Note: the PDK is modified. The flow below ran on ASAP7 with modified .lib files, in which the cells' delays, pin capacitances and power were randomly rescaled. The results are therefore not those of the original ASAP7. The other PDK files (.lef, .gds, wire RC) are unchanged.

### config.mk
export PLATFORM = asap7
export DESIGN_NAME = dcache_wb_ctrl
export DESIGN_NICKNAME = d
export VERILOG_FILES = /design/src/rtl/dcache_wb_ctrl.sv
export SDC_FILE = /design/constraint.sdc
export NUM_CORES = 1
export LEC_CHECK = 0
export BUFFER_PORTS_ARGS = -buffer_cell BUFx2_ASAP7_75t_R
export CORE_MARGIN = 1
export CORE_UTILIZATION = 58
export CORNER = WC
export CTS_CLUSTER_DIAMETER = 25
export DETAILED_ROUTE_END_ITERATION = 10
export PLACE_DENSITY = 0.87
export SLEW_MARGIN = 20
export SYNTH_ARGS = -nofsm -noshare
export SYNTH_HDL_FRONTEND = slang
export SYNTH_SLANG_ARGS = --single-unit
export WC_NLDM_LIB_FILES = /design/modified/asap7sc7p5t_AO_RVT_SS_nldm_211120.lib /design/modified/asap7sc7p5t_INVBUF_RVT_SS_nldm_220122.lib /design/modified/asap7sc7p5t_OA_RVT_SS_nldm_211120.lib /design/modified/asap7sc7p5t_SIMPLE_RVT_SS_nldm_211120.lib /design/modified/asap7sc7p5t_SEQ_RVT_SS_nldm_220123.lib
### constraint.sdc
# times in ps, capacitances in fF
create_clock -name clk -period 1200 [get_ports clk]
set_input_delay 300 -clock clk [delete_from_list [all_inputs] [get_ports clk]]
set_output_delay 300 -clock clk [all_outputs]
set_load 1 [all_outputs]
### src/rtl/dcache_wb_ctrl.sv
// Write-back drain controller: pops one dcache write-FIFO line at a time and
// issues it as a single AXI INCR burst (AW, W beats, B), tracking bus errors.
module dcache_wb_ctrl #(
    parameter int unsigned DCACHELINE_WIDTH = 128,
    parameter int unsigned AXI_DATA_WIDTH   = 32,
    parameter int unsigned ADDR_WIDTH       = 32
) (
    input  logic                          clk,
    input  logic                          rst,
    input  logic                          fifo_wen_i,
    input  logic [DCACHELINE_WIDTH-1:0]   fifo_wdata_i,
    input  logic [ADDR_WIDTH-1:0]         fifo_awaddr_i,
    output logic                          fifo_accept_o,
    output logic                          awvalid_o,
    input  logic                          awready_i,
    output logic [ADDR_WIDTH-1:0]         awaddr_o,
    output logic [7:0]                    awlen_o,
    output logic [2:0]                    awsize_o,
    output logic [1:0]                    awburst_o,
    output logic                          wvalid_o,
    input  logic                          wready_i,
    output logic [AXI_DATA_WIDTH-1:0]     wdata_o,
    output logic [AXI_DATA_WIDTH/8-1:0]   wstrb_o,
    output logic                          wlast_o,
    input  logic                          bvalid_i,
    output logic                          bready_o,
    input  logic [1:0]                    bresp_i,
    output logic                          busy_o,
    output logic                          drained_o,
    output logic                          err_o,
    output logic [ADDR_WIDTH-1:0]         err_addr_o,
    input  logic                          err_clr_i
);
    localparam int unsigned BEATS  = DCACHELINE_WIDTH / AXI_DATA_WIDTH;
    localparam int unsigned CNT_W  = $clog2(BEATS) + 1;
    localparam int unsigned STRB_W = AXI_DATA_WIDTH / 8;
    localparam int unsigned OFF_W  = $clog2(DCACHELINE_WIDTH / 8);
    localparam logic [ADDR_WIDTH-1:0] ALIGN_MASK = ~ADDR_WIDTH'((64'd1 << OFF_W) - 64'd1);

    typedef enum logic [1:0] {S_IDLE, S_AW, S_W, S_B} state_t;

    state_t                        state;
    logic [CNT_W-1:0]              beat_cnt;
    logic [DCACHELINE_WIDTH-1:0]   line_q;
    logic [ADDR_WIDTH-1:0]         addr_q;
    logic                          b_hs;

    assign b_hs          = bready_o & bvalid_i;
    assign fifo_accept_o = (state == S_IDLE) & fifo_wen_i & rst;
    assign drained_o     = (state == S_IDLE) & ~fifo_wen_i;
    assign awaddr_o      = addr_q;
    assign awlen_o       = 8'(BEATS - 1);
    assign awsize_o      = 3'($clog2(STRB_W));
    assign awburst_o     = 2'b01;
    assign wstrb_o       = '1;

    // Beat 0 comes from the line LSBs.
    always_comb begin
        wdata_o = line_q[AXI_DATA_WIDTH-1:0];
        for (int unsigned i = 0; i < BEATS; i++) begin
            if (beat_cnt == CNT_W'(i)) wdata_o = line_q[i*AXI_DATA_WIDTH +: AXI_DATA_WIDTH];
        end
    end

    // Burst sequencer; handshake outputs are flops updated alongside the state.
    always_ff @(posedge clk or negedge rst) begin
        if (!rst) begin
            state      <= S_IDLE;
            beat_cnt   <= '0;
            line_q     <= '0;
            addr_q     <= '0;
            awvalid_o  <= 1'b0;
            wvalid_o   <= 1'b0;
            wlast_o    <= 1'b0;
            bready_o   <= 1'b0;
            busy_o     <= 1'b0;
            err_o      <= 1'b0;
            err_addr_o <= '0;
        end else begin
            unique case (state)
                S_IDLE: begin
                    if (fifo_wen_i) begin
                        line_q    <= fifo_wdata_i;
                        addr_q    <= fifo_awaddr_i & ALIGN_MASK;
                        awvalid_o <= 1'b1;
                        busy_o    <= 1'b1;
                        state     <= S_AW;
                    end
                end
                S_AW: begin
                    if (awready_i) begin
                        beat_cnt  <= '0;
                        awvalid_o <= 1'b0;
                        wvalid_o  <= 1'b1;
                        wlast_o   <= (BEATS == 1);
                        state     <= S_W;
                    end
                end
                S_W: begin
                    if (wready_i) begin
                        beat_cnt <= beat_cnt + CNT_W'(1);
                        if (wlast_o) begin
                            wvalid_o <= 1'b0;
                            wlast_o  <= 1'b0;
                            bready_o <= 1'b1;
                            state    <= S_B;
                        end else begin
                            wlast_o <= ((beat_cnt + CNT_W'(1)) == CNT_W'(BEATS - 1));
                        end
                    end
                end
                S_B: begin
                    if (bvalid_i) begin
                        bready_o <= 1'b0;
                        busy_o   <= 1'b0;
                        state    <= S_IDLE;
                    end
                end
                default: state <= S_IDLE;
            endcase

            // A failing response beats a simultaneous clear; only the first address is kept.
            if (b_hs && (bresp_i != 2'b00)) begin
                err_o <= 1'b1;
                if (!err_o) err_addr_o <= addr_q;
            end else if (err_clr_i) begin
                err_o <= 1'b0;
            end
        end
    end
endmodule

### asap7_excerpts/config.mk
# Some lines of asap7/config.mk
# A value set with ?= is a default, which the design's own settings replace.
export DONT_USE_CELLS          = *x1p*_ASAP7* *xp*_ASAP7*
export DONT_USE_CELLS          += SDF* ICG*
export IO_PLACER_H             ?= M4
export IO_PLACER_V             ?= M5
export MIN_ROUTING_LAYER       ?= M2
export MIN_CLK_ROUTING_LAYER   ?= M4
export MAX_ROUTING_LAYER       ?= M7
### asap7_excerpts/tech.lef
# Some lines of asap7/lef/asap7_tech_1x_201209.lef
LAYER M1
  TYPE ROUTING ;
  DIRECTION VERTICAL ;
  PITCH 0.036 ;
  WIDTH 0.018 ;
END M1
LAYER M2
  TYPE ROUTING ;
  DIRECTION HORIZONTAL ;
  WIDTH 0.018 ;
  PITCH 0.045 0.036 ;
END M2
LAYER M3
  TYPE ROUTING ;
  DIRECTION VERTICAL ;
  PITCH 0.036 ;
  WIDTH 0.018 ;
END M3
LAYER M4
  TYPE ROUTING ;
  DIRECTION HORIZONTAL ;
  PITCH 0.048 ;
  WIDTH 0.024 ;
END M4
LAYER M5
  TYPE ROUTING ;
  DIRECTION VERTICAL ;
  PITCH 0.048 ;
  WIDTH 0.024 ;
END M5
LAYER M6
  TYPE ROUTING ;
  DIRECTION HORIZONTAL ;
  PITCH 0.064 ;
  WIDTH 0.032 ;
END M6
LAYER M7
  TYPE ROUTING ;
  DIRECTION VERTICAL ;
  PITCH 0.064 ;
  WIDTH 0.032 ;
  TYPE ROUTING ;
  DIRECTION VERTICAL ;
END M7
# Some lines of asap7/lef/asap7sc7p5t_28_R_1x_220121a.lef
SITE asap7sc7p5t
  CLASS CORE ;
  SIZE 0.054 BY 0.270 ;
END asap7sc7p5t
### asap7_excerpts/setRC.tcl
# Some lines of asap7/setRC.tcl
# kohm/um and fF/um, for estimates until the routed wires are extracted.
set_layer_rc -layer M2 -resistance 4.62311E-02 -capacitance 1.84542E-01
set_layer_rc -layer M3 -resistance 3.63251E-02 -capacitance 1.53955E-01
set_layer_rc -layer M4 -resistance 2.03083E-02 -capacitance 1.89434E-01
set_layer_rc -layer M5 -resistance 1.93005E-02 -capacitance 1.71593E-01
set_layer_rc -layer M6 -resistance 1.18619E-02 -capacitance 1.76146E-01
set_layer_rc -layer M7 -resistance 1.25311E-02 -capacitance 1.47030E-01
set_wire_rc -signal -resistance 3.23151E-02 -capacitance 1.73323E-01
set_wire_rc -clock -resistance 5.13971E-02 -capacitance 1.44549E-01
### asap7_excerpts/modified/cells.lib
/* modified .lib: these are not the original PDK's values */
/* Excerpt of the modified library that the flow read. Cells: for some kinds of gate, the type with
   the most total area after synthesis of run 1. Some cells of the worst setup path after layout of
   run 1 are included. Delay tables are given for some arcs of that path, cut to the rows and
   columns near its slews and loads. Where several tables fit an arc's edges, the slowest sets its
   delay; tables that set no delay on this path are left out. Further tables are examples, with
   their first few index points only. All files have the units and conditions of the first.
   Everything else is left out. */
/* /design/modified/asap7sc7p5t_AO_RVT_SS_nldm_211120.lib (modified) */
library (asap7sc7p5t_AO_RVT_SS_nldm_211120) {
  delay_model : table_lookup;
  capacitive_load_unit (1,ff);
  leakage_power_unit : "1pW";
  time_unit : "1ps";
  voltage_unit : "1V";
  input_threshold_pct_fall : 50;
  input_threshold_pct_rise : 50;
  nom_voltage : 0.63;
  output_threshold_pct_fall : 50;
  output_threshold_pct_rise : 50;
  slew_lower_threshold_pct_fall : 10;
  slew_lower_threshold_pct_rise : 10;
  slew_upper_threshold_pct_fall : 90;
  slew_upper_threshold_pct_rise : 90;
  lu_table_template (delay_template_7x7_x1) {
    variable_1 : input_net_transition;
    variable_2 : total_output_net_capacitance;
  }
  power_lut_template (power_template_7x7_x1) {
    variable_1 : input_transition_time;
    variable_2 : total_output_net_capacitance;
  }
  cell (AO21x1_ASAP7_75t_R) {
    area : 0.08748;
    leakage_power () {
      value : 2935.85;
    }
    pin (Y) {
      direction : output;
      function : "(A1 * A2) + (B)";
      internal_power () {
        related_pin : "B";
        when : "(!A1 * !A2)";
        rise_power (power_template_7x7_x1) {
          index_1 ("5, 10, 20");
          index_2 ("0.72, 1.44, 2.88");
          values ( \
            "0.101558, 0.104889, 0.107436", \
            "0.0986161, 0.102077, 0.104863", \
            "0.0932073, 0.0962691, 0.0997361" \
          );
        }
      }
    }
    pin (A1) {
      direction : input;
      capacitance : 0.4682;
    }
    pin (A2) {
      direction : input;
      capacitance : 0.480709;
    }
    pin (B) {
      direction : input;
      capacitance : 0.481518;
    }
  }
  cell (AO21x2_ASAP7_75t_R) {
    area : 0.10206;
    pin (Y) {
      direction : output;
      function : "(A1 * A2) + (B)";
      timing () {
        related_pin : "A2";
        timing_sense : positive_unate;
        timing_type : combinational;
        cell_fall (delay_template_7x7_x1) {
          index_1 ("40, 80");
          index_2 ("1.44, 2.88");
          values ( \
            "63.977, 71.2971", \
            "78.2952, 85.9352" \
          );
        }
      }
    }
    pin (A1) {
      direction : input;
      capacitance : 0.468607;
    }
    pin (A2) {
      direction : input;
      capacitance : 0.482014;
    }
    pin (B) {
      direction : input;
      capacitance : 0.482562;
    }
  }
}
/* /design/modified/asap7sc7p5t_INVBUF_RVT_SS_nldm_220122.lib (modified) */
library (asap7sc7p5t_INVBUF_RVT_SS_nldm_211120) {
  lu_table_template (delay_template_7x7_x1) {
    variable_1 : input_net_transition;
    variable_2 : total_output_net_capacitance;
  }
  cell (BUFx12f_ASAP7_75t_R) {
    area : 0.26244;
    leakage_power () {
      value : 23762.3;
    }
    pin (Y) {
      direction : output;
      function : "A";
    }
    pin (A) {
      direction : input;
      capacitance : 1.80591;
    }
  }
  cell (BUFx3_ASAP7_75t_R) {
    area : 0.08748;
    pin (Y) {
      direction : output;
      function : "A";
      timing () {
        related_pin : "A";
        timing_sense : positive_unate;
        timing_type : combinational;
        cell_rise (delay_template_7x7_x1) {
          index_1 ("160, 320");
          index_2 ("11.52, 23.04");
          values ( \
            "105.432, 137.788", \
            "130.874, 162.869" \
          );
        }
      }
    }
    pin (A) {
      direction : input;
      capacitance : 0.487797;
    }
  }
  cell (INVx1_ASAP7_75t_R) {
    area : 0.04374;
    leakage_power () {
      value : 1470.89;
    }
    pin (Y) {
      direction : output;
      function : "!A";
    }
    pin (A) {
      direction : input;
      capacitance : 0.555615;
    }
  }
  cell (INVx4_ASAP7_75t_R) {
    area : 0.08748;
    pin (Y) {
      direction : output;
      function : "!A";
      timing () {
        related_pin : "A";
        timing_sense : negative_unate;
        timing_type : combinational;
        cell_fall (delay_template_7x7_x1) {
          index_1 ("160, 320");
          index_2 ("2.88, 5.76, 11.52");
          values ( \
            "52.3483, 71.2127, 99.7455", \
            "70.0626, 96.8663, 136.602" \
          );
        }
      }
    }
    pin (A) {
      direction : input;
      capacitance : 2.0841;
    }
  }
}
/* /design/modified/asap7sc7p5t_OA_RVT_SS_nldm_211120.lib (modified) */
library (asap7sc7p5t_OA_RVT_SS_nldm_211120) {
  lu_table_template (delay_template_7x7_x1) {
    variable_1 : input_net_transition;
    variable_2 : total_output_net_capacitance;
  }
  cell (OAI22x1_ASAP7_75t_R) {
    area : 0.1458;
    leakage_power () {
      value : 3180.05;
    }
    pin (Y) {
      direction : output;
      function : "(!A1 * !A2) + (!B1 * !B2)";
      timing () {
        related_pin : "B1";
        timing_sense : negative_unate;
        timing_type : combinational;
        when : "(A1 * !A2 * !B2)";
        cell_fall (delay_template_7x7_x1) {
          index_1 ("80, 160");
          index_2 ("0.72, 1.44");
          values ( \
            "48.7729, 56.8921", \
            "64.0375, 75.1188" \
          );
        }
      }
    }
    pin (A1) {
      direction : input;
      capacitance : 1.06528;
    }
    pin (A2) {
      direction : input;
      capacitance : 1.21477;
    }
    pin (B1) {
      direction : input;
      capacitance : 0.972188;
    }
    pin (B2) {
      direction : input;
      capacitance : 1.12155;
    }
  }
}
/* /design/modified/asap7sc7p5t_SIMPLE_RVT_SS_nldm_211120.lib (modified) */
library (asap7sc7p5t_SIMPLE_RVT_SS_nldm_211120) {
  lu_table_template (delay_template_7x7_x1) {
    variable_1 : input_net_transition;
    variable_2 : total_output_net_capacitance;
  }
  power_lut_template (power_template_7x7_x1) {
    variable_1 : input_transition_time;
    variable_2 : total_output_net_capacitance;
  }
  cell (AND3x1_ASAP7_75t_R) {
    area : 0.08748;
    leakage_power () {
      value : 3980.59;
    }
    pin (Y) {
      direction : output;
      function : "(A * B * C)";
      timing () {
        related_pin : "A";
        timing_sense : positive_unate;
        timing_type : combinational;
        cell_rise (delay_template_7x7_x1) {
          index_1 ("5, 10");
          index_2 ("0.72, 1.44");
          values ( \
            "41.4246, 48.9604", \
            "42.9883, 50.4796" \
          );
        }
      }
    }
    pin (A) {
      direction : input;
      capacitance : 0.515748;
    }
    pin (B) {
      direction : input;
      capacitance : 0.480465;
    }
    pin (C) {
      direction : input;
      capacitance : 0.479722;
    }
  }
  cell (NAND2x1_ASAP7_75t_R) {
    area : 0.08748;
    leakage_power () {
      value : 1519.65;
    }
    pin (Y) {
      direction : output;
      function : "(!A) + (!B)";
    }
    pin (A) {
      direction : input;
      capacitance : 0.887903;
    }
    pin (B) {
      direction : input;
      capacitance : 0.887466;
    }
  }
  cell (NAND2x2_ASAP7_75t_R) {
    area : 0.1458;
    pin (Y) {
      direction : output;
      function : "(!A) + (!B)";
      timing () {
        related_pin : "A";
        timing_sense : negative_unate;
        timing_type : combinational;
        cell_rise (delay_template_7x7_x1) {
          index_1 ("40, 80");
          index_2 ("11.52, 23.04");
          values ( \
            "94.6126, 152.101", \
            "117.756, 175.806" \
          );
        }
      }
    }
    pin (A) {
      direction : input;
      capacitance : 1.71957;
    }
    pin (B) {
      direction : input;
      capacitance : 1.83451;
    }
  }
  cell (NOR2x1_ASAP7_75t_R) {
    area : 0.08748;
    leakage_power () {
      value : 3489.53;
    }
    pin (Y) {
      direction : output;
      function : "(!A * !B)";
      timing () {
        related_pin : "A";
        timing_sense : negative_unate;
        timing_type : combinational;
        cell_rise (delay_template_7x7_x1) {
          index_1 ("5, 10, 20");
          index_2 ("0.72, 1.44");
          values ( \
            "20.3593, 27.1484", \
            "22.7421, 29.5816", \
            "26.8672, 33.7578" \
          );
        }
      }
      internal_power () {
        related_pin : "B";
        rise_power (power_template_7x7_x1) {
          index_1 ("5, 10");
          index_2 ("0.72, 1.44");
          values ( \
            "0.248898, 0.25252", \
            "0.242224, 0.246569" \
          );
        }
      }
    }
    pin (A) {
      direction : input;
      capacitance : 0.959009;
    }
    pin (B) {
      direction : input;
      capacitance : 0.974767;
    }
  }
  cell (OR2x6_ASAP7_75t_R) {
    area : 0.17496;
    leakage_power () {
      value : 10508.1;
    }
    pin (Y) {
      direction : output;
      function : "(A) + (B)";
      timing () {
        related_pin : "A";
        timing_sense : positive_unate;
        timing_type : combinational;
        cell_rise (delay_template_7x7_x1) {
          index_1 ("5, 10, 20");
          index_2 ("2.88, 5.76");
          values ( \
            "39.8758, 45.8892", \
            "42.259, 48.4366", \
            "47.8608, 54.0099" \
          );
        }
      }
    }
    pin (A) {
      direction : input;
      capacitance : 1.01582;
    }
    pin (B) {
      direction : input;
      capacitance : 1.00051;
    }
  }
  cell (TIEHIx1_ASAP7_75t_R) {
    area : 0.04374;
    leakage_power () {
      value : 2.77616;
    }
    pin (H) {
      direction : output;
      function : "1";
    }
  }
}
/* /design/modified/asap7sc7p5t_SEQ_RVT_SS_nldm_220123.lib (modified) */
library (asap7sc7p5t_SEQ_RVT_SS_nldm_220123) {
  lu_table_template (delay_template_7x7) {
    variable_1 : input_net_transition;
    variable_2 : total_output_net_capacitance;
  }
  power_lut_template (passive_power_template_7x1) {
    variable_1 : input_transition_time;
  }
  cell (DFFASRHQNx1_ASAP7_75t_R) {
    area : 0.37908;
    leakage_power () {
      value : 5966.54;
    }
    pin (QN) {
      direction : output;
      function : "IQN";
      timing () {
        related_pin : "CLK";
        timing_sense : non_unate;
        timing_type : rising_edge;
        cell_rise (delay_template_7x7) {
          index_1 ("20, 40, 80");
          index_2 ("5.76, 11.52, 23.04");
          values ( \
            "138.66, 181.719, 264.137", \
            "146.349, 189.477, 271.99", \
            "158.45, 201.567, 284.063" \
          );
        }
      }
    }
    pin (CLK) {
      direction : input;
      capacitance : 0.429642;
      internal_power () {
        when : "(!D * !RESETN * !SETN * !QN)";
        rise_power (passive_power_template_7x1) {
          index_1 ("5, 10");
          values ( \
            "0.17406, 0.172771" \
          );
        }
      }
    }
    pin (D) {
      direction : input;
      capacitance : 0.522533;
    }
    pin (RESETN) {
      direction : input;
      capacitance : 0.696985;
    }
    pin (SETN) {
      direction : input;
      capacitance : 1.01615;
    }
    ff (IQN,IQNN) {
      clear : "!SETN";
      clocked_on : "CLK";
      next_state : "!D";
      preset : "!RESETN";
    }
  }
}
Results with the modified .lib:
=== Yosys cells after proc, flatten, opt, wreduce, memory -nomap -nowiden ===
Index checks and enable logic that the tools add are counted.

* Word-level logic and storage cells: 75
* Input bits: 169
* Output and inout port bits: 121
* Register bits after elaboration: 195

* Reduce and logical (&&, ||, !) cells: 16
* Bitwise gates (word level): 6
* Add/sub/neg operators: 1
* Equal/unequal tests: 12
* Multiplexer cells: 29

{| class="wikitable"
|+ Operator list
! operator !! count
|-
| 2-to-1 mux 32 bit || 3
|-
| 2-to-1 mux 1 bit || 12
|-
| nonzero test 2 bit || 6
|-
| 2-to-1 mux 2 bit || 5
|-
| inequality test 2 bit, second input constant || 5
|-
| one-hot mux 1 bit (2 select lines) || 5
|-
| == test 3 x 2 -> 1 bit, second input constant || 3
|-
| AND reduction 3 bit || 3
|-
| one-hot mux 2 bit (4 select lines) || 1
|-
| AND reduction 4 bit || 2
|-
| 2-to-1 mux 3 bit || 2
|-
| one-hot mux 3 bit (2 select lines) || 1
|-
| AND reduction 5 bit || 1
|-
| bitwise AND 1 bit || 4
|-
| == test 2 bit, second input constant || 2
|-
| AND reduction 2 bit || 2
|-
| adder 3 x 1 -> 3 bit, second input constant || 1
|-
| == test 3 x 1 -> 1 bit, second input constant || 1
|-
| == test 2 x 1 -> 1 bit, second input constant || 1
|-
| logical NOT 2 bit || 1
|-
| inverter 1 bit || 2
|-
| logical AND 1 bit || 1
|}

=== Depth between registers and ports, before layout ===
Gate-level depths: netlist of run 1.

* Word-level depth: 5
* Depth in mapped cells: 7
* Depth with buffers taken out: 4

=== Worst setup path before layout of run 1 ===
OpenSTA, ideal clock, no wires.

* Kind: input port to output port
* Start: in fifo_wen_i
* End: out fifo_accept_o
* Slack: 356.7 ps
* Cell stages on the path: 5
* Arrival time: 543.3 ps
* Required time: 900.0 ps
* Path buffers: 3
* Cells stage by stage: AND3x1 > BUFx6f > BUFx3 > BUFx3 > AND2x2

* Cells in the longest elaborated chain, start to end: 2

{| class="wikitable"
|+ RTL lines
! item !! line !! text
|-
| start, declared || 10 || <nowiki>input logic fifo_wen_i,</nowiki>
|-
| bitwise AND 1 bit (2 in series) || 49 || <nowiki>assign fifo_accept_o = (state == S_IDLE) & fifo_wen_i & rst;</nowiki>
|-
| end, declared || 13 || <nowiki>output logic fifo_accept_o,</nowiki>
|}

No other way between the ends.

=== Worst setup path in the final report of run 1 ===
* Start: reg beat_cnt[0]
* End: out wdata_o[13]

* Cells in the longest elaborated chain, start to end: 4
* Elaborated cells on any way between the ends: 6
* Classes of those cells: eq/ne: 3; mux: 3

{| class="wikitable"
|+ RTL lines
! item !! line !! text
|-
| start, declared || 43 || <nowiki>logic [CNT_W-1:0] beat_cnt;</nowiki>
|-
| start signal, assigned || 101 || <nowiki>beat_cnt <= beat_cnt + CNT_W'(1);</nowiki>
|-
| == test 3 x 1 -> 1 bit || 61 || <nowiki>if (beat_cnt == CNT_W'(i)) wdata_o = line_q[i*AXI_DATA_WIDTH +: AXI_DATA_WIDTH];</nowiki>
|-
| 2-to-1 mux 32 bit (2 in series) || 61 ||
|-
| 2-to-1 mux 32 bit (*) || 61 ||
|-
| end, declared || 22 || <nowiki>output logic [AXI_DATA_WIDTH-1:0] wdata_o,</nowiki>
|}

Every way passes the cells marked *; elsewhere a longest branch is shown, timed or not.

=== The excerpt's cells in the synthesized netlist of run 1 ===
{| class="wikitable"
|+ Cells by type
! cell type !! count !! area (um^2)
|-
| DFFASRHQNx1 || 195 || 73.921
|-
| AO21x1 || 164 || 14.347
|-
| NOR2x1 || 157 || 13.734
|-
| OAI22x1 || 48 || 6.998
|-
| BUFx12f || 21 || 5.511
|-
| INVx1 || 66 || 2.887
|-
| NAND2x1 || 31 || 2.712
|-
| AO21x2 || 13 || 1.327
|-
| BUFx3 || 12 || 1.050
|-
| AND3x1 || 7 || 0.612
|-
| NAND2x2 || 3 || 0.437
|-
| INVx4 || 2 || 0.175
|-
| OR2x6 || 1 || 0.175
|-
| TIEHIx1 || 1 || 0.044
|-
| types not in the excerpt (18) || 125 || 13.574
|-
| all cells || 846 || 137.504
|}

=== Worst setup path after layout of run 1, arc by arc ===
With extracted wires. A load is pins plus wire; the timer also models wire resistance, so a delay can differ from the table's value at that load.

* Kind: flip-flop to output port
* Clock arrival at the launching flip-flop: 157.5 ps

{| class="wikitable"
|+ Arcs
! cell type !! pins !! edges !! wire delay to the input (ps) !! slew at the input (ps) !! fanout !! load (fF) !! cell delay (ps) !! output arrival (ps)
|-
| DFFASRHQNx1 || CLK->QN || rise->rise || 0.0 || 33.5 || 9 || 9.87 || 173.9 || 331.4
|-
| INVx4 || A->Y || rise->fall || 1.4 || 181.9 || 3 || 2.88 || 54.7 || 387.4
|-
| NAND2x2 || A->Y || fall->rise || 0.2 || 66.1 || 20 || 16.81 || 134.7 || 522.3
|-
| BUFx3 || A->Y || rise->rise || 1.9 || 231.6 || 13 || 15.37 || 125.6 || 649.8
|-
| OAI22x1 || B1->Y || rise->fall || 5.2 || 112.7 || 1 || 0.80 || 56.1 || 711.2
|-
| AO21x2 || A2->Y || fall->fall || 0.1 || 70.3 || 1 || 0.85 || 71.7 || 783.0
|-
| BUFx2 || A->Y || fall->fall || 0.1 || 22.8 || 1 || 1.31 || 43.5 || 826.6
|}

* Arrival time: 826.7 ps
* Required time: 900.0 ps
* Slack: 73.3 ps

Results with the modified .lib:
==> metrics.txt, run 1 <==
Worst EP arrival=827 ps; switching power total=~0.26 mW; worst setup slack before clock tree synthesis=about 240 ps; transition time at the pin with the least slew margin=249 ps; number of buffers inserted by post-CTS setup repair=0; deepest clock path buffer count=2; clock tree from TritonCTS=built; endpoint required time on the critical path=around 900 ps; status=finished clean; Internal Pwr Total=0.467 mW; total setup violations reported at the end of the flow=0; number of buffers created by CTS=17; Pwr Density=between 4000 and 5000 mW/mm^2; HP Class=reg -> reg; part of the power in combinational logic=between 40% and 50%; top layer used by detailed routing=M5; Post-layout nets=between 1000 and 1500; clock share of power=16.7%; port buffer count=between 200 and 300; hold-fix buffers at CTS=0; CP startpoint kind=flip-flop; Clk Latency, worst-skew pair=~160 ps; die extent in x=~17 um; Mapped Cells=between 800 and 900; M2 wire length=952 um; category of the critical setup timing path=reg -> out; library cell occupying the most area in the post-synthesis netlist=DFFASRHQNx1; unrepaired setup endpoints after global routing=false; Starting Density=about three fifths; maximum fanout along the worst path=20; Primary FF master, synth=DFFASRHQNx1; via count of the first global-routing pass=between 8000 and 9000; Async S/R FF share, synth=100%; total number of clock tree sinks=around 200; Design Area, Final=between 150 and 200 um^2; most used standard cells in the synthesized netlist=DFFASRHQNx1, AO21x1, NOR2x1; fraction of post-synthesis cell area in the top cell type by area=a little over half; global-route wire length before repair=between 4000 and 5000 um; share of the core filled with cells=approximately 72%; Slew Limit Headroom=22.2%; gpl congestion=0.554; die area=between 300 and 400 um^2; dominant cell by count in the synthesized netlist=DFFASRHQNx1; sequential fraction of the synthesis area=~54%; largest net degree at the start of global routing=77; total placed instance area=roughly 160 um^2; cells resized by post-CTS repair=0; share of layout cells above drive strength 1=a little under a third; period utilisation layout=around 94%; switching power as a share of total power=a little over a third; residual overflow from global routing=0; crit path capture type=output pin; total negative slack for setup checks=0 ps; detailed router's first-iteration violation count=290; mean area per synthesized cell=between 0.15 and 0.2 um^2; hold violation total from the final report=0; length of routed M4 wiring=380 um; Site Rows=between 50 and 60; final antenna diode count=0; clk_skew=between 10 and 15 ps; Netlist Area Pre-Place=roughly 140 um^2; wire length on M3=1300 um; DRC Markers=0; Clk pin slew, worst setup/hold paths=36 ps; Period minus WS final=around 1100 ps; final cell count without fillers=1404; overall track demand over capacity in global routing=11.1%; Synth warnings=1; total power consumption of the routed design=~0.73 mW; path depth of the worst reg2reg path=7; vias post-DR=about 9400; setup slack of the critical path after layout=approximately 73 ps; sum of routed wire length over all layers=~2800 um; highest achievable clock rate=between 800 and 900 MHz; Worst VDD drop=1.58 mV; dominant cells by area after synthesis=DFFASRHQNx1, AO21x1, NOR2x1; vias per cell=approximately 6.7; number of optimization iterations in the first detailed-route pass=3; max_cap viols=0; clock root buffer=BUFx4; number of flip-flops and latches in the synthesized netlist=between 150 and 200; io pins=290; number of nets with antenna violations after routing=0; smallest hold slack=between 100 and 150 ps; drt wl/cell=a little over 2 um; number of distinct standard cells referenced by the synthesized netlist=32; Pins Over Slew Limit=0; number of cells after detailed placement=1365; portion of total power attributed to sequential cells=between 30% and 40%; Core Area=approximately 230 um^2; number of H-tree levels=4; area grow syn2layout=22.0%; DPL Wire Length=roughly 2100 um; Pleak=about 2900 nW; Hold Path Cell Cnt=1; die boundary height=17.4 um
[final timing paths]
| check | from | to | slack, ps |
|---|---|---|---|
| setup / recovery | beat_cnt[0]$_DFFE_PN0P_ | wdata_o[13] | 73 |
| hold / removal | awvalid_o$_DFFE_PN0P_ | awvalid_o$_DFFE_PN0P_ | 114 |
| setup reg to reg | state[1]$_DFFE_PN0P_ | awaddr_o[5]$_DFFE_PN0P_ | 459 |
| hold reg to reg | awvalid_o$_DFFE_PN0P_ | awvalid_o$_DFFE_PN0P_ | 114 |
| max in group asynchronous | rst | err_addr_o[30]$_DFFE_PN0P_ | 814 |
| min in group asynchronous | rst | err_addr_o[8]$_DFFE_PN0P_ | 140 |
[power groups by stage]
stage	registers, mW	logic, mW	clock network [mW]
final	0.261	0.345	0.121
after global placement	0.262	0.333	0
after detailed placement	0.263	0.338	0
after global routing	0.265	0.360	0.127
after CTS	0.261	0.339	0.122
after floorplan	0.252	0.295	0
[worst max-delay path, cell delays in order, from the launching register on]
cell,delay (ps)
DFFASRHQNx1,174
INVx4,55
NAND2x2,135
BUFx3,126
OAI22x1,56
AO21x2,72
BUFx2,44
[cells by family after synthesis]
kind of cell	after synthesis	share of synthesized area (%)
buffers and inverters	156	10.7
other	2	0.0636
flip-flops	195	53.8
AO/OA/AOI/OAI	283	21.9
AND/OR/NAND/NOR	210	13.6
[metal layers]
layer / up-vias / global-route usage [%]
M1: 3440 / -
M2: 5014 / 26.4
M3: 741 / 20.7
M4: 174 / 3.61
M5: 0 / 4.77
M6: 0 / 0
M7: - / 0
[layout make-up]
cell class | count | area, um^2
timing repair buffer | 282 | 22.7
tie | 220 | 9.62
clock inverter | 12 | 2.30
tap | 112 | 3.27
fill | 1122 | 64.2
inverter | 70 | 3.27
clock buffer | 20 | 3.81
multi-input combinational | 493 | 48.8
sequential | 195 | 73.9
[sequential cells by signal, summed over array words and instances (netlist names)]
name        cells
line_q        128
awaddr_o       28
wlast_o         1
busy_o          1
beat_cnt        3
bready_o        1
err_o           1
awvalid_o       1
state           2
wvalid_o        1
err_addr_o     28
[placed cells by master, fill, tap and decap left out, types with 2 or more instances in the layout]
cell type	count
AND3x1	6
BUFx3	8
BUFx10	16
NAND2x2	3
OA22x2	2
INVx2	2
AO21x1	164
TIEHIx1	203
TIELOx1	17
INVx1	66
OAI22x1	48
OA21x2	32
BUFx2	259
BUFx6f	11
NOR2x1	157
AO21x2	13
OR3x1	2
OAI21x1	4
BUFx12f	2
DFFASRHQNx1	195
BUFx16f	4
OA222x2	17
CKINVDCx8	3
NAND2x1	31
AND4x1	3
INVx5	4
AND2x2	4
INVx4	3
Power figures use the tool's default switching activity.
==> run 2, diff against run 1 <==
--- a/config.mk
+++ b/config.mk
@@ -11,7 +11,7 @@
 export CORNER = WC
 export CTS_CLUSTER_DIAMETER = 25
 export DETAILED_ROUTE_END_ITERATION = 10
-export PLACE_DENSITY = 0.87
+export PLACE_DENSITY = 0.89
 export SLEW_MARGIN = 20
 export SYNTH_ARGS = -nofsm -noshare
 export SYNTH_HDL_FRONTEND = slang
Results with the modified .lib:
==> metrics.txt, run 2 (synthesized netlist as in run 1, its figures left out) <==
Pleak=about 2800 nW; Post-layout nets=about 1400; hold violation total from the final report=0; portion of total power attributed to sequential cells=around 36%; clock share of power=about 17%; transition time at the pin with the least slew margin=approximately 240 ps; Clk pin slew, worst setup/hold paths=about 39 ps; overall track demand over capacity in global routing=between 10% and 20%; Worst EP arrival=837 ps; register ranked first by flip-flop count=line_q; sum of routed wire length over all layers=around 2900 um; maximum fanout along the worst path=20; Internal Pwr Total=0.465 mW; unrepaired setup endpoints after global routing=false; end of the worst register-to-register path=awaddr_o[13]$_DFFE_PN0P_; die extent in x=17.4 um; Hold Path Cell Cnt=1; total negative slack for setup checks=0 ps; Pwr Density=4350 mW/mm^2; category of the critical setup timing path=reg -> out; switching power total=0.258 mW; crit path capture type=output pin; status=finished clean; period utilisation layout=a little over nine tenths; hold-fix buffers at CTS=0; die area=roughly 300 um^2; Clk Latency, worst-skew pair=160 ps; number of buffers inserted by post-CTS setup repair=0; max_cap viols=0; number of optimization iterations in the first detailed-route pass=4; gpl congestion=between 0.5 and 0.6; total setup violations reported at the end of the flow=0; commonest non-fill, non-tap cell in the layout=BUFx2; number of cells after detailed placement=~1400; via count of the first global-routing pass=9039; path depth of the worst reg2reg path=6; share of layout cells above drive strength 1=roughly 30%; clock root buffer=BUFx4; Pins Over Slew Limit=0; top layer used by detailed routing=M5; DRC Markers=0; detailed router's first-iteration violation count=300; worst setup slack before clock tree synthesis=roughly 230 ps; clk_skew=about 11 ps; Site Rows=56; number of buffers created by CTS=17; final cell count without fillers=roughly 1400; length of routed M4 wiring=about 440 um; beginning of the worst register-to-register path=state[1]$_DFFE_PN0P_; DPL Wire Length=2090 um; wire length on M3=1340 um; critical path launch point=beat_cnt[0]$_DFFE_PN0P_; Core Area=232 um^2; final antenna diode count=0; die boundary height=17.4 um; smallest hold slack=112 ps; HP Class=reg -> reg; residual overflow from global routing=0; Starting Density=about 60%; clock tree from TritonCTS=built; global-route wire length before repair=4490 um; Worst VDD drop=1.46 mV; last element of the critical path=wdata_o[14]; number of nets with antenna violations after routing=0; Slew Limit Headroom=24.1%; io pins=290; M2 wire length=913 um; number of H-tree levels=4; number of flip-flops under the largest register name=128; deepest clock path buffer count=2; port buffer count=260; vias per cell=~6.8; switching power as a share of total power=a little over a third; largest net degree at the start of global routing=between 70 and 80; total number of clock tree sinks=between 150 and 200; vias post-DR=between 9000 and 10000; leading cell types in the layout, fill and taps excluded=BUFx2, TIEHIx1, DFFASRHQNx1, AO21x1, NOR2x1; CP startpoint kind=flip-flop; total power consumption of the routed design=around 0.73 mW; part of the power in combinational logic=roughly 47%; Register-to-Register Setup Slack=around 320 ps; Period minus WS final=approximately 1100 ps; drt wl/cell=between 2 and 2.5 um; endpoint required time on the critical path=900 ps; setup slack of the critical path after layout=~63 ps; highest achievable clock rate=between 800 and 900 MHz; area grow syn2layout=21.3%; cells resized by post-CTS repair=0
==> run 2: per-stage QoR <==
step	utilization (%)	cell area (um^2)
floorplan	-	147
global placement	68.8	160
detailed placement	69.0	160
CTS	71.7	166
global route	71.9	167
finish	71.9	167
==> run 2: layout make-up <==
cell class | instances | area (um^2)
inverters | 70 | 3.27
multi-input cells | 493 | 48.8
flip-flops and latches | 195 | 73.9
tie cells | 220 | 9.62
well taps | 112 | 3.27
repair buffers | 279 | 21.7
fillers | 1105 | 65.1
clock inverters | 12 | 2.32
clock buffers | 20 | 3.92
==> run 2: critical path, cell delays in order (launching register included) <==
cell         delay, ps
DFFASRHQNx1        174
INVx4               57
NAND2x2            140
BUFx3              129
OAI22x1             58
AO21x2              72
BUFx2               45
==> run 2: worst min path at each step <==
stage	from	endpoint	slack, ps
6_report	awvalid_o$_DFFE_PN0P_	awvalid_o$_DFFE_PN0P_	112
5_1_grt	awvalid_o$_DFFE_PN0P_	awvalid_o$_DFFE_PN0P_	119
4_1_cts	awvalid_o$_DFFE_PN0P_	awvalid_o$_DFFE_PN0P_	114
3_5_place_dp	awvalid_o$_DFFE_PN0P_	awvalid_o$_DFFE_PN0P_	114
3_3_place_gp	awvalid_o$_DFFE_PN0P_	awvalid_o$_DFFE_PN0P_	113
2_1_floorplan	awvalid_o$_DFFE_PN0P_	awvalid_o$_DFFE_PN0P_	108
==> run 2: routing by layer <==
metal / vias up / track usage (%)
M7: - / 0
M6: 0 / 0
M5: 0 / 4.75
M4: 175 / 4.10
M3: 838 / 21.9
M2: 5040 / 26.3
M1: 3434 / -
==> run 2: power by group through the flow <==
stage | registers, mW | logic (mW) | clock network [mW]
after floorplan | 0.252 | 0.295 | 0
after global placement | 0.261 | 0.334 | 0
after detailed placement | 0.263 | 0.339 | 0
after CTS | 0.261 | 0.340 | 0.125
after global routing | 0.265 | 0.357 | 0.129
final | 0.261 | 0.341 | 0.124
==> run 3, diff against run 2 <==
--- a/config.mk
+++ b/config.mk
@@ -6,6 +6,7 @@
 export NUM_CORES = 1
 export LEC_CHECK = 0
 export BUFFER_PORTS_ARGS = -buffer_cell BUFx2_ASAP7_75t_R
+export CORE_ASPECT_RATIO = 0.9
 export CORE_MARGIN = 1
 export CORE_UTILIZATION = 58
 export CORNER = WC
Results with the modified .lib:
==> metrics.txt, run 3 (synthesized netlist as in run 1, its figures left out) <==
setup slack of the critical path after layout=about 86 ps; worst setup slack before clock tree synthesis=roughly 250 ps; Worst EP arrival=814 ps; Clk pin slew, worst setup/hold paths=34 ps; overall track demand over capacity in global routing=a little under an eighth; highest achievable clock rate=898 MHz; share of layout cells above drive strength 1=between 30% and 40%; io pins=290; final antenna diode count=0; leading cell types in the layout, fill and taps excluded=BUFx2, TIEHIx1, DFFASRHQNx1, AO21x1, NOR2x1; largest net degree at the start of global routing=between 70 and 80; wire length on M3=~1300 um; sum of routed wire length over all layers=2870 um; deepest clock path buffer count=2; Pwr Density=4380 mW/mm^2; Clk Latency, worst-skew pair=158 ps; maximum fanout along the worst path=17; vias per cell=between 6 and 7; DPL Wire Length=2150 um; number of buffers inserted by post-CTS setup repair=0; number of buffer and inverter stages on the critical path=3; commonest non-fill, non-tap cell in the layout=BUFx2; length of routed M4 wiring=between 400 and 500 um; number of buffers created by CTS=17; CP max stage cell=DFFASRHQNx1; hold violation total from the final report=0; vias post-DR=just over 9000; clock tree from TritonCTS=built; Pleak=between 2000 and 3000 nW; clock root buffer=BUFx4; residual overflow from global routing=0; Period minus WS final=between 1000 and 1500 ps; Slew Limit Headroom=around a quarter; number of cells after detailed placement=around 1400; transition time at the pin with the least slew margin=approximately 240 ps; clk_skew=between 9 and 10 ps; Worst VDD drop=roughly 2.3 mV; fillcell total=1134; endpoint required time on the critical path=around 900 ps; Post-layout nets=about 1400; Pins Over Slew Limit=0; cells resized by post-CTS repair=0; period utilisation layout=slightly above 90%; total negative slack for setup checks=0 ps; number of optimization iterations in the first detailed-route pass=4; Core Area=about 230 um^2; number of nets with antenna violations after routing=0; Worst path top cell family by delay=buffers and inverters; drt wl/cell=2.06 um; via count of the first global-routing pass=around 8800; max_cap viols=0; M2 wire length=slightly above 900 um; number of flip-flops under the largest register name=around 130; total setup violations reported at the end of the flow=0; gpl congestion=between 0.5 and 0.6; HP Class=reg -> reg; smallest hold slack=about 110 ps; total power consumption of the routed design=between 0.7 and 0.8 mW; die extent in x=around 18 um; final cell count without fillers=around 1400; global-route wire length before repair=about 4400 um; total number of clock tree sinks=between 150 and 200; number of H-tree levels=4; die area=about 300 um^2; register ranked first by flip-flop count=line_q; area grow syn2layout=20.3%; DRC Markers=0; detailed router's first-iteration violation count=~320; port buffer count=260; crit path capture type=output pin; unrepaired setup endpoints after global routing=false; Site Rows=53; hold-fix buffers at CTS=0; die boundary height=16.6 um; status=finished clean; CP startpoint kind=flip-flop; CP Cell Sequence=INVx4 > OA21x2 > BUFx3 > OAI22x1 > BUFx2; largest stage delay on the critical path=between 150 and 200 ps; category of the critical setup timing path=reg -> out; Starting Density=around three fifths
==> run 3: area by class of cell <==
class	count	area, um^2	area share [%]
tap	106	3.09	1.87
clock inverter	8	1.20	0.723
timing repair buffer	280	21.3	12.9
inverter	70	3.27	1.97
multi-input combinational	493	48.8	29.5
clock buffer	21	4.26	2.57
tie	220	9.62	5.82
sequential	195	73.9	44.7
==> run 3: worst reg2reg max path: cells and delay by family (launching register included) <==
kind	cells	stage delay (ps)
flip-flops	1	183
buffers and inverters	3	424
AO/OA/AOI/OAI	1	62
AND/OR/NAND/NOR	2	177
==> run 3: power by group <==
part | switching (mW) | internal, mW | total [mW]
logic | 0.138 | 0.201 | 0.341
clock network | 0.0533 | 0.0687 | 0.122
registers | 0.0618 | 0.199 | 0.261
==> run 3: metrics by stage <==
| step | utilization [%] | cell area, um^2 |
|---|---|---|
| final | 71.4 | 165 |
| after global routing | 71.4 | 165 |
| after CTS | 71.4 | 165 |
| after detailed placement | 69.0 | 160 |
| after global placement | 68.9 | 160 |
| after floorplan | - | 147 |
==> run 3: worst paths after layout <==
check | startpoint | endpoint | slack, ps | depth (start not counted)
worst min-delay path | awvalid_o$_DFFE_PN0P_ | awvalid_o$_DFFE_PN0P_ | 114 | 1
worst min register to register | awvalid_o$_DFFE_PN0P_ | awvalid_o$_DFFE_PN0P_ | 114 | 1
worst max-delay path | beat_cnt[0]$_DFFE_PN0P_ | wdata_o[20] | 86 | 5
worst max register to register | state[1]$_DFFE_PN0P_ | line_q[25]$_DFFE_PN0P_ | 344 | 6
min in group asynchronous | rst | awaddr_o[10]$_DFFE_PN0P_ | 154 | 1
max in group asynchronous | rst | line_q[107]$_DFFE_PN0P_ | 496 | 4
==> run 3: layer usage <==
metal | global-route usage [%] | vias to the layer above
M6 | 0 | 0
M7 | 0 | -
M5 | 4.85 | 2
M3 | 20.8 | 744
M1 | - | 3433
M2 | 26.1 | 4991
M4 | 5.55 | 173
